$ cat config.mk
export PLATFORM = ihp-sg13g2
export DESIGN_NAME = braun_mult_pipe
export DESIGN_NICKNAME = d
export VERILOG_FILES = /design/src/rtl/braun_mult_pipe.sv
export SDC_FILE = /design/constraint.sdc
export NUM_CORES = 1
export LEC_CHECK = 0
export ABC_AREA = 1
export BUFFER_PORTS_ARGS = -buffer_cell sg13g2_buf_2
export CAP_MARGIN = 20
export CORE_MARGIN = 24
export CORE_UTILIZATION = 46
export CTS_CLUSTER_DIAMETER = 50
export DETAILED_ROUTE_END_ITERATION = 8
export PLACE_DENSITY = 0.76
export SLEW_MARGIN = 5
export SYNTH_ARGS = -nofsm -noshare
export SYNTH_HDL_FRONTEND = slang
export SYNTH_SLANG_ARGS = --single-unit
$ cat constraint.sdc
create_clock -name clk -period 2.86 [get_ports clk]
set_clock_uncertainty 0.1 [all_clocks]
set_input_delay 0.572 -clock clk [delete_from_list [all_inputs] [get_ports clk]]
set_output_delay 0.572 -clock clk [all_outputs]
set_load 0.01 [all_outputs]
$ cat src/rtl/braun_mult_pipe.sv
// Pipelined Braun / Baugh-Wooley array multiplier with stream handshake
// and an optional running accumulator on the output register.
module braun_mult_pipe #(
    parameter int WIDTH  = 8,
    parameter int STAGES = 2,
    parameter int ACC_W  = 2 * WIDTH + 4
) (
    input  logic             clk,
    input  logic             rst,
    input  logic             in_valid,
    output logic             in_ready,
    input  logic [WIDTH-1:0] in_a,
    input  logic [WIDTH-1:0] in_b,
    input  logic             in_signed,
    input  logic             in_acc,
    output logic             out_valid,
    input  logic             out_ready,
    output logic [ACC_W-1:0] out_data,
    output logic             busy
);

    localparam int PW = 2 * WIDTH;
    localparam int G  = (WIDTH + STAGES - 1) / STAGES;

    typedef struct packed {
        logic             v;
        logic [WIDTH-1:0] a;
        logic [WIDTH-1:0] b;
        logic             sg;
        logic             ac;
        logic [PW-1:0]    sum;
    } beat_t;

    // One partial-product row; in signed mode the terms that pair exactly
    // one operand MSB with a non-MSB bit are complemented.
    function automatic logic [PW-1:0] pp_row(
        input logic [WIDTH-1:0] a,
        input logic [WIDTH-1:0] b,
        input logic             sg,
        input int               i
    );
        logic [PW-1:0] r;
        logic          t;
        r = '0;
        for (int j = 0; j < WIDTH; j++) begin
            t = a[j] & b[i];
            if (sg && ((i == WIDTH - 1) != (j == WIDTH - 1)))
                t = ~t;
            r[i+j] = t;
        end
        return r;
    endfunction

    // Row-group k sum; group 0 also carries the signed correction constant.
    function automatic logic [PW-1:0] group_sum(
        input logic [WIDTH-1:0] a,
        input logic [WIDTH-1:0] b,
        input logic             sg,
        input int               k
    );
        logic [PW-1:0] s;
        s = '0;
        if (k == 0 && sg)
            s = (PW'(1) << WIDTH) | (PW'(1) << (PW - 1));
        for (int i = 0; i < WIDTH; i++) begin
            if (i / G == k)
                s = s + pp_row(a, b, sg, i);
        end
        return s;
    endfunction

    function automatic logic [ACC_W-1:0] extend(
        input logic [PW-1:0] p,
        input logic          sg
    );
        logic [ACC_W-1:0] r;
        r = {ACC_W{sg & p[PW-1]}};
        r[PW-1:0] = p;
        return r;
    endfunction

    logic              adv;
    logic [ACC_W-1:0]  acc_q;
    logic [STAGES-1:0] held;
    beat_t             st_in  [STAGES];
    beat_t             st_out [STAGES];
    beat_t             last;

    assign adv      = !out_valid || out_ready;
    assign in_ready = adv;
    assign out_data = acc_q;
    assign busy     = |held;

    assign st_in[0] = '{
        v:   in_valid,
        a:   in_a,
        b:   in_b,
        sg:  in_signed,
        ac:  in_acc,
        sum: '0
    };

    for (genvar k = 0; k < STAGES; k++) begin : g_stage
        assign st_out[k] = '{
            v:   st_in[k].v,
            a:   st_in[k].a,
            b:   st_in[k].b,
            sg:  st_in[k].sg,
            ac:  st_in[k].ac,
            sum: st_in[k].sum
                 + group_sum(st_in[k].a, st_in[k].b, st_in[k].sg, k)
        };

        if (k == 0) begin : g_head
            assign held[0] = out_valid;
        end else begin : g_reg
            beat_t q;

            always_ff @(posedge clk) begin
                if (rst)
                    q <= '0;
                else if (adv)
                    q <= st_out[k-1];
            end

            assign st_in[k] = q;
            assign held[k]  = q.v;
        end
    end

    assign last = st_out[STAGES-1];

    // Accumulator and output register are the same state: every load
    // both presents the value and makes it the new running sum.
    always_ff @(posedge clk) begin
        if (rst) begin
            out_valid <= 1'b0;
            acc_q     <= '0;
        end else if (adv) begin
            out_valid <= last.v;
            if (last.v) begin
                if (last.ac)
                    acc_q <= acc_q + extend(last.sum, last.sg);
                else
                    acc_q <= extend(last.sum, last.sg);
            end
        end
    end

endmodule

==> results of run 1 <==
logic make-up (layout without fill, tap and decap cells):
logic type / Yosys count / in the layout / synth area share [%]
AOI/OAI and AO/OA: 159 / 159 / 17.2
xor gates and xnor gates: 102 / 102 / 16.5
buffers and inverters: 129 / 311 / 10.5
DFF: 48 / 48 / 26.2
muxes: 1 / 1 / 0.202
other: 1 / 48 / 0.0809
and+or+nand+nor: 314 / 314 / 29.3
placed cells by master, fill, tap and decap left out, types with 2 or more instances in the layout:
| cell | instances |
|---|---|
| sg13g2_xnor2_1 | 80 |
| sg13g2_dfrbpq_2 | 3 |
| sg13g2_dfrbpq_1 | 45 |
| sg13g2_nand2b_1 | 16 |
| sg13g2_and2_1 | 10 |
| sg13g2_xor2_1 | 22 |
| sg13g2_inv_2 | 4 |
| sg13g2_a21oi_1 | 72 |
| sg13g2_nand3b_1 | 2 |
| sg13g2_a22oi_1 | 14 |
| sg13g2_nand3_1 | 40 |
| sg13g2_nand2_2 | 55 |
| sg13g2_tiehi | 48 |
| sg13g2_nor2b_2 | 3 |
| sg13g2_nor3_1 | 3 |
| sg13g2_o21ai_1 | 48 |
| sg13g2_buf_8 | 12 |
| sg13g2_nand2b_2 | 2 |
| sg13g2_nor2_1 | 29 |
| sg13g2_nor2b_1 | 12 |
| sg13g2_a21oi_2 | 12 |
| sg13g2_nand4_1 | 2 |
| sg13g2_a221oi_1 | 4 |
| sg13g2_nor2_2 | 9 |
| sg13g2_inv_1 | 98 |
| sg13g2_buf_1 | 146 |
| sg13g2_buf_2 | 49 |
| sg13g2_nand2_1 | 130 |
| sg13g2_a21o_1 | 9 |
power by group:
group | switching, mW | total (mW) | internal, mW
clock | 0.173 | 0.405 | 0.231
combinational | 0.573 | 1.07 | 0.496
sequential | 0.0489 | 1.06 | 1.01
total | 0.795 | 2.53 | 1.74
area by class of cell:
| cell class | instances | area, um^2 |
|---|---|---|
| fill | 1143 | 8060 |
| sequential | 48 | 2360 |
| multi-input combinational | 576 | 5800 |
| clock buffer | 9 | 212 |
| tie | 48 | 348 |
| inverter | 104 | 591 |
| timing repair buffer | 198 | 1570 |
metrics by stage:
stage	setup TNS [ns]	cells	setup slack, ns
after floorplan	0	801	0.0444
after global placement	-0.268	942	-0.0896
after detailed placement	-0.598	942	-0.199
after CTS	-0.263	986	-0.0915
after global routing	-2.38	983	-0.544
final	-0.725	983	-0.222
worst max-delay path, delay by kind of cell, from the launching register on:
| family | cells | cell delay (ns) |
|---|---|---|
| buffers and inverters | 5 | 0.41 |
| DFF | 1 | 0.23 |
| AOI/OAI and AO/OA | 3 | 0.26 |
| and+or+nand+nor | 30 | 1.97 |
how the worst min path moves through the flow:
stage                             end  slack (ns)  depth (start not counted)
2_1_floorplan  g_stage[1].g_reg.q[10]        0.19                          2
3_3_place_gp   g_stage[1].g_reg.q[27]        0.20                          2
3_5_place_dp   g_stage[1].g_reg.q[27]        0.21                          2
4_1_cts        g_stage[1].g_reg.q[31]        0.22                          2
5_1_grt        g_stage[1].g_reg.q[27]        0.25                          2
6_report                 out_data[13]        0.22                          2
metal layers:
metal / vias to the layer above / share of wire (%) / global-route usage, %
Metal5: - / 0 / 0
Metal1: 2846 / - / -
Metal3: 54 / 40 / 9.51
Metal4: 0 / 1.9 / 0
Metal2: 2063 / 59 / 17.4
timing repair:
action	in CTS	in global routing
endpoints found under the setup margin	5	8
setup buffers	35	7
resized for setup	37	9
pin swaps	44	10
sequential cells by signal, indices dropped and copies added (netlist names):
name	count
g_stage.g_reg.q	27
out_data	20
out_valid	1
==> results by stage, run 1 <==
Global route:
- The maximum number of pins on one net before global-route repair is 9.
- Summed over all layers, the global routing overflow is 0.
- The global-route wire length before repair is 28500 um.
- The number of global-route vias before repair is 5004.
- Global routing consumed, over all layers together, 6.50% of the routing resources.
- The initial antenna violation count was 0.

Final layout:
- The fraction of layout cells with a size suffix above 1 is 15.4%.
- The share of the core filled with cells in the final layout is 57.5%.
- The count of antenna diodes in the layout is 0.
- The final standard cell area without fillers is 10900 um^2.
- The net total in the final layout is 1007.
- The area growth from synthesis to layout is 21.3%.

Yosys:
- The commonest cells after synthesis are 149 x sg13g2_nand2_1, 98 x sg13g2_inv_1, 80 x sg13g2_a21oi_1, 80 x sg13g2_xnor2_1.
- The count of distinct cell types in the synthesized netlist is 33.
- In the post-synthesis netlist, the biggest area contributors are sg13g2_dfrbpq_1 26%, sg13g2_xnor2_1 13%, sg13g2_nand2_1 12%.
- The synthesis warning total is 1.
- A synthesized cell averages 11.9 um^2.
- Counting flops and latches in the post-synthesis netlist gives 48.
- The cell area after synthesis is 8970 um^2.
- Of all cell types, the one taking the most synthesized area is sg13g2_dfrbpq_1.
- sg13g2_nand2_1 is the most common cell in the netlist.
- Summed over its instances, the top area cell type makes up 26.2% of the synthesized netlist area.
- Synthesis handed over a netlist of 754 instances.
- The main flop type after synthesis is sg13g2_dfrbpq_1.
- The portion of the post-synthesis area used by sequential elements is 26.2%.

Status:
- The final reports fail on negative setup slack.
- The run finished, with violations left.

Floorplanning:
- The initialized floorplan defines 36 standard-cell rows.
- The die covers 35200 um^2.
- The core outline area is 18900 um^2.
- The overall die width is 188 um.
- The number of ports placed on the die boundary is 45.
- The tap cell instance count is 0.
- The starting utilization of the core area is 47.4%.
- The die boundary height is 188 um.

STA:
- Subtracting the final worst setup slack from the clock period gives 3.08 ns.
- The worst setup slack after layout is -0.222 ns.
- The final critical path takes up 108% of the cycle.
- The final setup violation count is 5.
- The smallest hold slack is 0.224 ns.
- The final hold violation count is 0.
- Setup repair after global routing could not meet its margin everywhere.
- The number of max-slew violations in the final report was 0.
- At the pin with the least slew margin, the transition time is 0.305 ns.
- For this run, the top clock speed supported by timing is 0.325 GHz.
- The max-fanout violation count is 0.
- The max-slew headroom at the worst pin is 87.8%.

Placement:
- At the end of routability-driven placement, the weighted congestion stood at 0.493.
- Buffers placed on the I/O ports in this run total 44.
- In this run the cell area measured after placement is 10200 um^2.
- The total half-perimeter wirelength after legalization and detailed placement is 13400 um.

Setup path:
- The maximum fanout along the worst path is 6.
- In this design, the stage delay of the slowest critical-path cell is 0.23 ns.
- The startpoint of the worst register-to-register path is g_stage[1].g_reg.q[22].
- The most critical setup path has its startpoint at g_stage[1].g_reg.q[22].
- The startpoint class of the critical path is a flip-flop.
- The flop-to-flop setup slack is -0.22 ns.
- The critical path endpoint category is a flip-flop.
- The start-to-end type of the worst setup path is flip-flop to flip-flop.
- The slowest stage of the critical path belongs to the cell sg13g2_dfrbpq_2.
- The capture instance of the worst register-to-register path is out_data[19].
- In this run the worst setup path terminates at out_data[19].
- The arrival time at the worst endpoint is 3.04 ns.
- The data required time at the worst endpoint is 2.82 ns.
- Measured in cells, the most critical reg-to-reg path has a length of 38.
- The most used cell along the critical path is sg13g2_nand2_2.

Clocking:
- TritonCTS built the clock tree.
- CTS built an H-tree with a depth of 3.
- The number of buffers inserted by hold repair at cts is 0.
- CTS placed an instance of sg13g2_buf_8 at the clock tree root.
- The CTS buffer count is 9.
- The maximum clock path buffer count is 2.
- The clock-pin slew reported for the worst setup and hold paths after clock tree synthesis is 0.03 ns.
- The total number of clock tree sinks is 48.
- The clock latency on the worst-skew pair is 0.17 ns.

Detailed routing:
- The first-iteration detailed-routing DRC count is 190.
- Before antenna repair, the detailed router went through 4 iterations.
- After detailed routing, the number of vias per cell comes to 5.05.
- After detailed routing, the Metal4 layer carries 328 um of wire.
- The sum of routed wire segments on Metal2 is 10000 um.
- The number of vias after detailed routing is 4963.
- After detailed routing, the average wire length per cell comes to 17.4 um.
- The final wirelength is 17100 um.
- The routed design uses 6770 um of Metal3 wire.
- The antenna violation net count after detailed routing is 0.
- The DRC violations left is 0.

Hold path:
- The start point of the worst hold path is out_data[13].
- In this run the worst hold path is classified as flip-flop to flip-flop.

Power and ir drop:
- The areal power density over the cells is 233 nW/um^2.
- The total power of the final layout is 2.53 mW.
- The leakage dissipation is 547 nW.
- VDD sags by at most 4.61 mV.

Flow run:
- The max-capacitance violation count is 0.
Note: power is estimated with default switching activity, not from simulation.
==> inputs of run 2 (changes only) <==
CORE_ASPECT_RATIO = 1.25   (was default)
==> results by stage, run 2 (synthesis results as in run 1) <==
Global route:
- The initial antenna violation count is 0.
- The global-route wire length before repair is 27900 um.
- Global routing used 6.38% of the available tracks.
- After global routing the overflow that remains totals 0.
- Entering global routing, the biggest net connects 9 pins.
- The number of global-route vias before repair is 4918.

Detailed routing:
- The count of nets left with antenna violations once routing finished came out at 0.
- The DRC violations left is 0.
- The sum of routed wire segments on Metal2 is 10200 um.
- The number of iterations in the first detailed-routing pass is 5.
- Wire segments on Metal3 add up to 6000 um in the final route.
- The final wirelength is 16700 um.
- Detailed routing placed a total of 520 um of wire on Metal4.
- The routed length per placed instance is 17.3 um.
- After detailed routing, the number of vias per cell comes to 5.11.
- The first-iteration detailed-routing DRC count is 248.
- The number of vias after detailed routing is 4952.

STA:
- Measured against its own limit, the worst slew margin works out to 87.2%.
- Setup repair after global routing could not meet its margin everywhere.
- The final setup violation count is 6.
- The max-fanout violation count is 0.
- The ratio of final minimum period to clock period is 107%.
- The smallest hold slack is 0.220 ns.
- For the finished layout, the period the worst path requires is 3.06 ns.
- For the final routed database, the setup TNS stands at -0.762 ns.
- The final hold violation count came to 0.
- The actual transition at the worst max-transition pin is 0.321 ns.
- The worst setup slack after layout is -0.204 ns.
- The highest achievable clock rate is 0.326 GHz.
- The number of max-slew violations in the final report is 0.

Power and ir drop:
- Of the total power, the clock network draws 15.5%.
- The switching portion of total power is 31.1%.
- In this run the power density over the cells is 235 nW/um^2.
- VDD sags by at most 4.95 mV.
- The switching power total is 789 uW.
- Internal power comes to 1.74 mW.
- The part of the total power dissipated in sequential elements is 41.9%.
- The total power of the final layout is 2.53 mW.
- For this design the static power due to leakage is 550 nW.
- Of the total power, combinational logic draws 42.6%.

Final layout:
- The count of antenna diodes in the layout is 0.
- Compared with the post-synthesis result, the final layout area differs by 19.9%.
- The register with the most flip-flops in the layout has 27 of them.
- The final layout contains 993 nets.
- The share of the core filled with cells in the final layout is 57.0%.
- The register with the most flip-flops in the final layout is g_stage.g_reg.q.
- The post-route netlist has 15.1% of its cells at a drive strength greater than 1.
- The non-filler instance count after layout is 969.
- Leaving out fill and tap cells, the most frequent cell in the layout is sg13g2_buf_1.
- The final standard cell area without fillers is 10800 um^2.
- Fill cells in the final layout number 1135.
- In the layout the commonest cells are 133 x sg13g2_buf_1, 131 x sg13g2_nand2_1, 96 x sg13g2_inv_1, 80 x sg13g2_xnor2_1, 75 x sg13g2_a21oi_1.

Placement:
- The post-placement worst setup slack is -0.152 ns.
- The cell count after placement is 931.
- The total half-perimeter wirelength after legalization and detailed placement is 13500 um.
- The cell area after placement is 10200 um^2.
- The quantity of I/O buffers inserted on ports is 44.
- The weighted congestion at the end of routability-driven global placement is 0.484.

Clocking:
- Clock-pin slew was measured on the worst setup and hold paths at 0.03 ns.
- TritonCTS built the clock tree.
- CTS built an H-tree with a depth of 3.
- CTS placed an instance of sg13g2_buf_8 at the clock tree root.
- In this run, CTS created clock tree buffers numbering 9.
- The clock reaches the later pin of the worst-skew pair after 0.17 ns.
- Counting every sink on the clock net gives 48.
- No sink is reached through more buffers than the 2 on the longest clock path.

Setup path:
- The startpoint of the worst register-to-register path is g_stage[1].g_reg.q[22].
- The worst setup path is launched from a flip-flop.
- The arrival time at the worst endpoint is 3.02 ns.
- The critical path is of the flip-flop to flip-flop type.
- The flop-to-flop setup slack is -0.20 ns.
- The most used cell along the critical path is sg13g2_nand2_2.
- The critical path endpoint category is a flip-flop.
- The maximum fanout along the worst path is 5.
- The slowest library cell on the worst path is sg13g2_dfrbpq_2.
- In this design, the stage delay of the slowest critical-path cell is 0.22 ns.
- Counting cells, the worst reg-to-reg path comes to 34.
- The data required time at the worst endpoint is 2.82 ns.
- The endpoint identified for the worst register-to-register timing path is out_data[19].

Status:
- The run finished, with violations left.
- The checks that failed: negative setup slack.

Hold path:
- The worst hold path stage count is 2.
- The worst hold path begins at g_stage[1].g_reg.q[27].
- The worst hold path endpoint is g_stage[1].g_reg.q[27].
- The worst hold path belongs to the class flip-flop to flip-flop.

Floorplanning:
- The design received a total of 0 well taps at floorplan.
- The initialized floorplan defines 40 standard-cell rows.
- The die covers 35300 um^2.
- In this run the count of I/O pins placed on the die edge is 45.
- The die boundary height is 204 um.
- For this configuration, the core starts out at a cell density of 47.6%.
- From left edge to right edge, the die measures 173 um.
- The core outline area is 18900 um^2.

Flow run:
- The max-capacitance violation count is 0.
## run 2: cell type report
cell class,instances,area (um^2),share of cell area [%]
multi-input cells,576,5770,53.7
flip-flops and latches,48,2360,21.9
repair buffers,184,1470,13.7
inverters,104,595,5.53
tie cells,48,348,3.24
clock buffers,9,212,1.97
## run 2: worst max-delay path by stage
| stage | from | endpoint | cells after the start | slack [ns] |
|---|---|---|---|---|
| after floorplan | g_stage[1].g_reg.q[22] | out_data[19] | 34 | 0.04 |
| after global placement | g_stage[1].g_reg.q[23] | out_data[19] | 34 | -0.04 |
| after detailed placement | g_stage[1].g_reg.q[22] | out_data[19] | 37 | -0.15 |
| after CTS | g_stage[1].g_reg.q[22] | out_data[19] | 34 | -0.1 |
| after global routing | g_stage[1].g_reg.q[22] | out_data[19] | 37 | -0.47 |
| final | g_stage[1].g_reg.q[22] | out_data[19] | 34 | -0.20 |
## run 2: critical path: cells and delay by family (launching register included)
family,cells,cell delay [ns]
AO/OA/AOI/OAI,2,0.26
flip-flops,1,0.22
AND/OR/NAND/NOR,29,2.08
XOR/XNOR,1,0.11
buffers and inverters,2,0.19
## run 2: routing by layer
metal | GRT usage, % | share of wire, % | vias up
Metal2 | 17.7 | 61 | 2049
Metal3 | 8.83 | 36 | 85
Metal5 | 0 | 0.036 | -
Metal4 | 0.0250 | 3.1 | 2
Metal1 | - | - | 2816
## run 2: power groups by stage
stage	registers [mW]	clock network (mW)	logic (mW)
after CTS	1.06	0.404	1.03
final	1.06	0.392	1.08
after floorplan	1.06	0	0.694
after global placement	1.07	0	0.913
after detailed placement	1.07	0	0.933
after global routing	1.07	0.427	1.21
## run 2: what timing repair did
action / in CTS / in global routing
resized for setup: 19 / 19
pin swaps: 25 / 21
setup buffers: 21 / 11
cloned: 0 / 0
setup endpoints to repair: 5 / 8
endpoints found under the hold margin: 0 / 0
hold buffers: 0 / 0
==> inputs of run 3 (changes only) <==
CORE_UTILIZATION = 48   (was 46)
PLACE_DENSITY = 0.79   (was 0.76)
==> results by stage, run 3 (synthesis results as in run 1) <==
Status:
- The run finished, with violations left.
- The final reports fail on negative setup slack.

Setup path:
- In this run the register-to-register setup slack is -0.18 ns.
- The maximum fanout along the worst path is 5.
- STA puts the critical path data required time at 2.82 ns.
- The stage delay of the slowest cell on the critical path is 0.21 ns.
- The critical path contains buffers and inverters numbering 2 combined.
- The endpoint identified for the worst register-to-register timing path is out_data[19].
- The startpoint of the worst register-to-register path is g_stage[1].g_reg.q[22].
- The critical path endpoint category is a flip-flop.
- The number of cells on the worst reg-to-reg path is 36.
- The most used cell along the critical path is sg13g2_nand2_2.
- Among cell families on the critical path, the largest total delay comes from simple AND/OR/NAND/NOR gates.
- The slowest library cell on the worst path is sg13g2_dfrbpq_2.
- The startpoint class of the critical path is a flip-flop.
- STA puts the critical path data arrival time at 3.00 ns.
- The critical path in this run is classified as flip-flop to flip-flop.

Floorplanning:
- The total area inside the core boundary comes to 18000 um^2.
- The tap cell instance count is 0.
- Pin placement for this block handled 45 I/O pins.
- The starting utilization of the core area is 49.9%.
- The die outline area is 34200 um^2.
- The number of rows created at floorplan is 39.
- The floorplan step set the die width to 170 um.
- The die boundary height is 201 um.

Global route:
- The overall track demand over capacity in global routing is 6.64%.
- The number of global-route vias before repair was 4693.
- The maximum number of pins on one net before global-route repair is 9.
- The total congestion overflow is 0.
- The initial antenna violation count was 0.
- The first global-routing pass estimated 27000 um of wire.

Placement:
- The post-placement worst setup slack is -0.165 ns.
- The quantity of I/O buffers inserted on ports is 44.
- After legalization and detailed placement, the total HPWL measured 13100 um.
- Routability-driven placement finished with a final weighted congestion of 0.490.
- The cell area after placement is 10200 um^2.

STA:
- The worst setup slack after layout is -0.177 ns.
- Setup violations remaining at the end of the flow were counted as 5.
- The max-slew headroom at the worst pin is 86.3%.
- The final hold violation count is 0.
- The actual transition at the worst max-transition pin is 0.343 ns.
- The final critical path time including I/O delays and setup is 3.04 ns.
- The ratio of final minimum period to clock period is 106%.
- Setup repair after global routing could not meet its margin everywhere.
- The number of max-slew violations in the final report is 0.
- The max-fanout violation count came to 0.
- The highest achievable clock rate is 0.329 GHz.

Final layout:
- The number of inserted filler cells in the final layout is 1044.
- Registers take 2360 um^2.
- The top cell types in the final layout, fill and taps aside, are 132 x sg13g2_nand2_1, 117 x sg13g2_buf_1, 98 x sg13g2_inv_1, 80 x sg13g2_xnor2_1, 71 x sg13g2_a21oi_1.
- Relative to the synthesized area, the layout overhead comes to 19.1%.
- The finished cells cover 10700 um^2.
- In the final layout, the multi-input gates occupy 5800 um^2.
- The most flop-heavy register is g_stage.g_reg.q.
- The library cell used most frequently in the layout, excluding fill and tap cells, is sg13g2_nand2_1.
- After the last flow step, the layout net total stands at 980.
- 0 antenna diodes ended up in the layout.
- The post-route netlist has 15.9% of its cells at a drive strength greater than 1.
- Measured on the finished design, the core utilization comes to 59.5%.
- The number of flip-flops under the largest register name is 27.

Hold path:
- The startpoint identified for the worst hold timing path is g_stage[1].g_reg.q[27].
- In this run the worst hold path is classified as flip-flop to flip-flop.
- The worst hold path stage count is 2.
- The worst hold path endpoint is g_stage[1].g_reg.q[27].

Detailed routing:
- The detailed router placed 4907 vias in this run.
- The pre-antenna-repair detailed-routing pass consisted of 4 iterations.
- Dividing the detail-routed via count by the number of cells gives 5.13.
- In this run the remaining antenna-violating nets after routing total 0.
- After detailed routing, the number of remaining DRC violations is 0.
- After the first detailed-routing iteration, the DRC count stood at 330.
- The routed design uses 651 um of Metal4 wire.
- The routed length per placed instance is 17.1 um.
- The sum of routed wire segments on Metal2 is 9850 um.
- Detailed routing placed a total of 5860 um of wire on Metal3.
- Wires add up to 16400 um.

Clocking:
- For this design, the CTS-stage hold fixing added 0 buffers.
- CTS placed an instance of sg13g2_buf_8 at the clock tree root.
- The clock latency on the worst-skew pair is 0.18 ns.
- The clock-pin slew reported for the worst setup and hold paths after clock tree synthesis is 0.03 ns.
- The maximum clock path buffer count is 2.
- The maximum level of the CTS H-tree is 3.
- The CTS buffer count is 9.
- The total number of clock tree sinks is 48.
- TritonCTS built the clock tree.

Power and ir drop:
- For this design the ratio of total power to cell area is 232 nW/um^2.
- The worst vdd rail ir drop is 6.20 mV.
- The leakage dissipation is 503 nW.

Flow run:
- The max-capacitance violation count is 0.
run 3: per-stage QoR:
step	TNS (ns)	instances	hold WS, ns	total power, mW
after floorplan	0	801	0.193	1.75
after global placement	-0.0604	928	0.203	1.99
after detailed placement	-0.451	928	0.207	2.01
after CTS	-0.126	945	0.215	2.44
after global routing	-1.82	956	0.248	2.64
final	-0.424	956	0.214	2.48
run 3: worst max path at each step:
| stage | end | cells after the start | slack, ns | startpoint |
|---|---|---|---|---|
| after CTS | out_data[19] | 36 | -0.08 | g_stage[1].g_reg.q[22] |
| after global routing | out_data[19] | 36 | -0.45 | g_stage[1].g_reg.q[22] |
| final | out_data[19] | 36 | -0.18 | g_stage[1].g_reg.q[22] |
| after detailed placement | out_data[19] | 38 | -0.17 | g_stage[1].g_reg.q[22] |
| after floorplan | out_data[19] | 34 | 0.04 | g_stage[1].g_reg.q[22] |
| after global placement | out_data[19] | 32 | -0.05 | g_stage[1].g_reg.q[22] |
run 3: what timing repair did:
action | 4_1_cts | 5_1_grt
endpoints found under the setup margin | 5 | 7
setup buffers | 9 | 12
resized for setup | 20 | 20
pin swaps | 29 | 25
run 3: area by class of cell:
| type | count | share of cell area, % |
|---|---|---|
| Multi-Input combinational cell | 576 | 54.3 |
| Sequential cell | 48 | 22.1 |
| Tie cell | 48 | 3.26 |
| Timing Repair Buffer | 171 | 12.9 |
| Inverter | 104 | 5.53 |
| Clock buffer | 9 | 1.99 |
run 3: worst min-delay path, cell delays in order, from the launching register on:
cell and delay [ns]:
sg13g2_dfrbpq_1 0.19, sg13g2_inv_1 0.04, sg13g2_a21oi_1 0.05
run 3: routing by layer:
| metal | vias up | part of all wire [%] | GRT usage, % |
|---|---|---|---|
| Metal1 | 2782 | - | - |
| Metal2 | 2022 | 60 | 18.9 |
| Metal3 | 103 | 36 | 8.87 |
| Metal5 | - | 0 | 0 |
| Metal4 | 0 | 4.0 | 0.0133 |
run 3: where the power goes:
group	switching, mW	internal, mW	total, mW
clock	0.166	0.231	0.397
combinational	0.559	0.462	1.02
sequential	0.0490	1.01	1.06
total	0.774	1.70	2.48
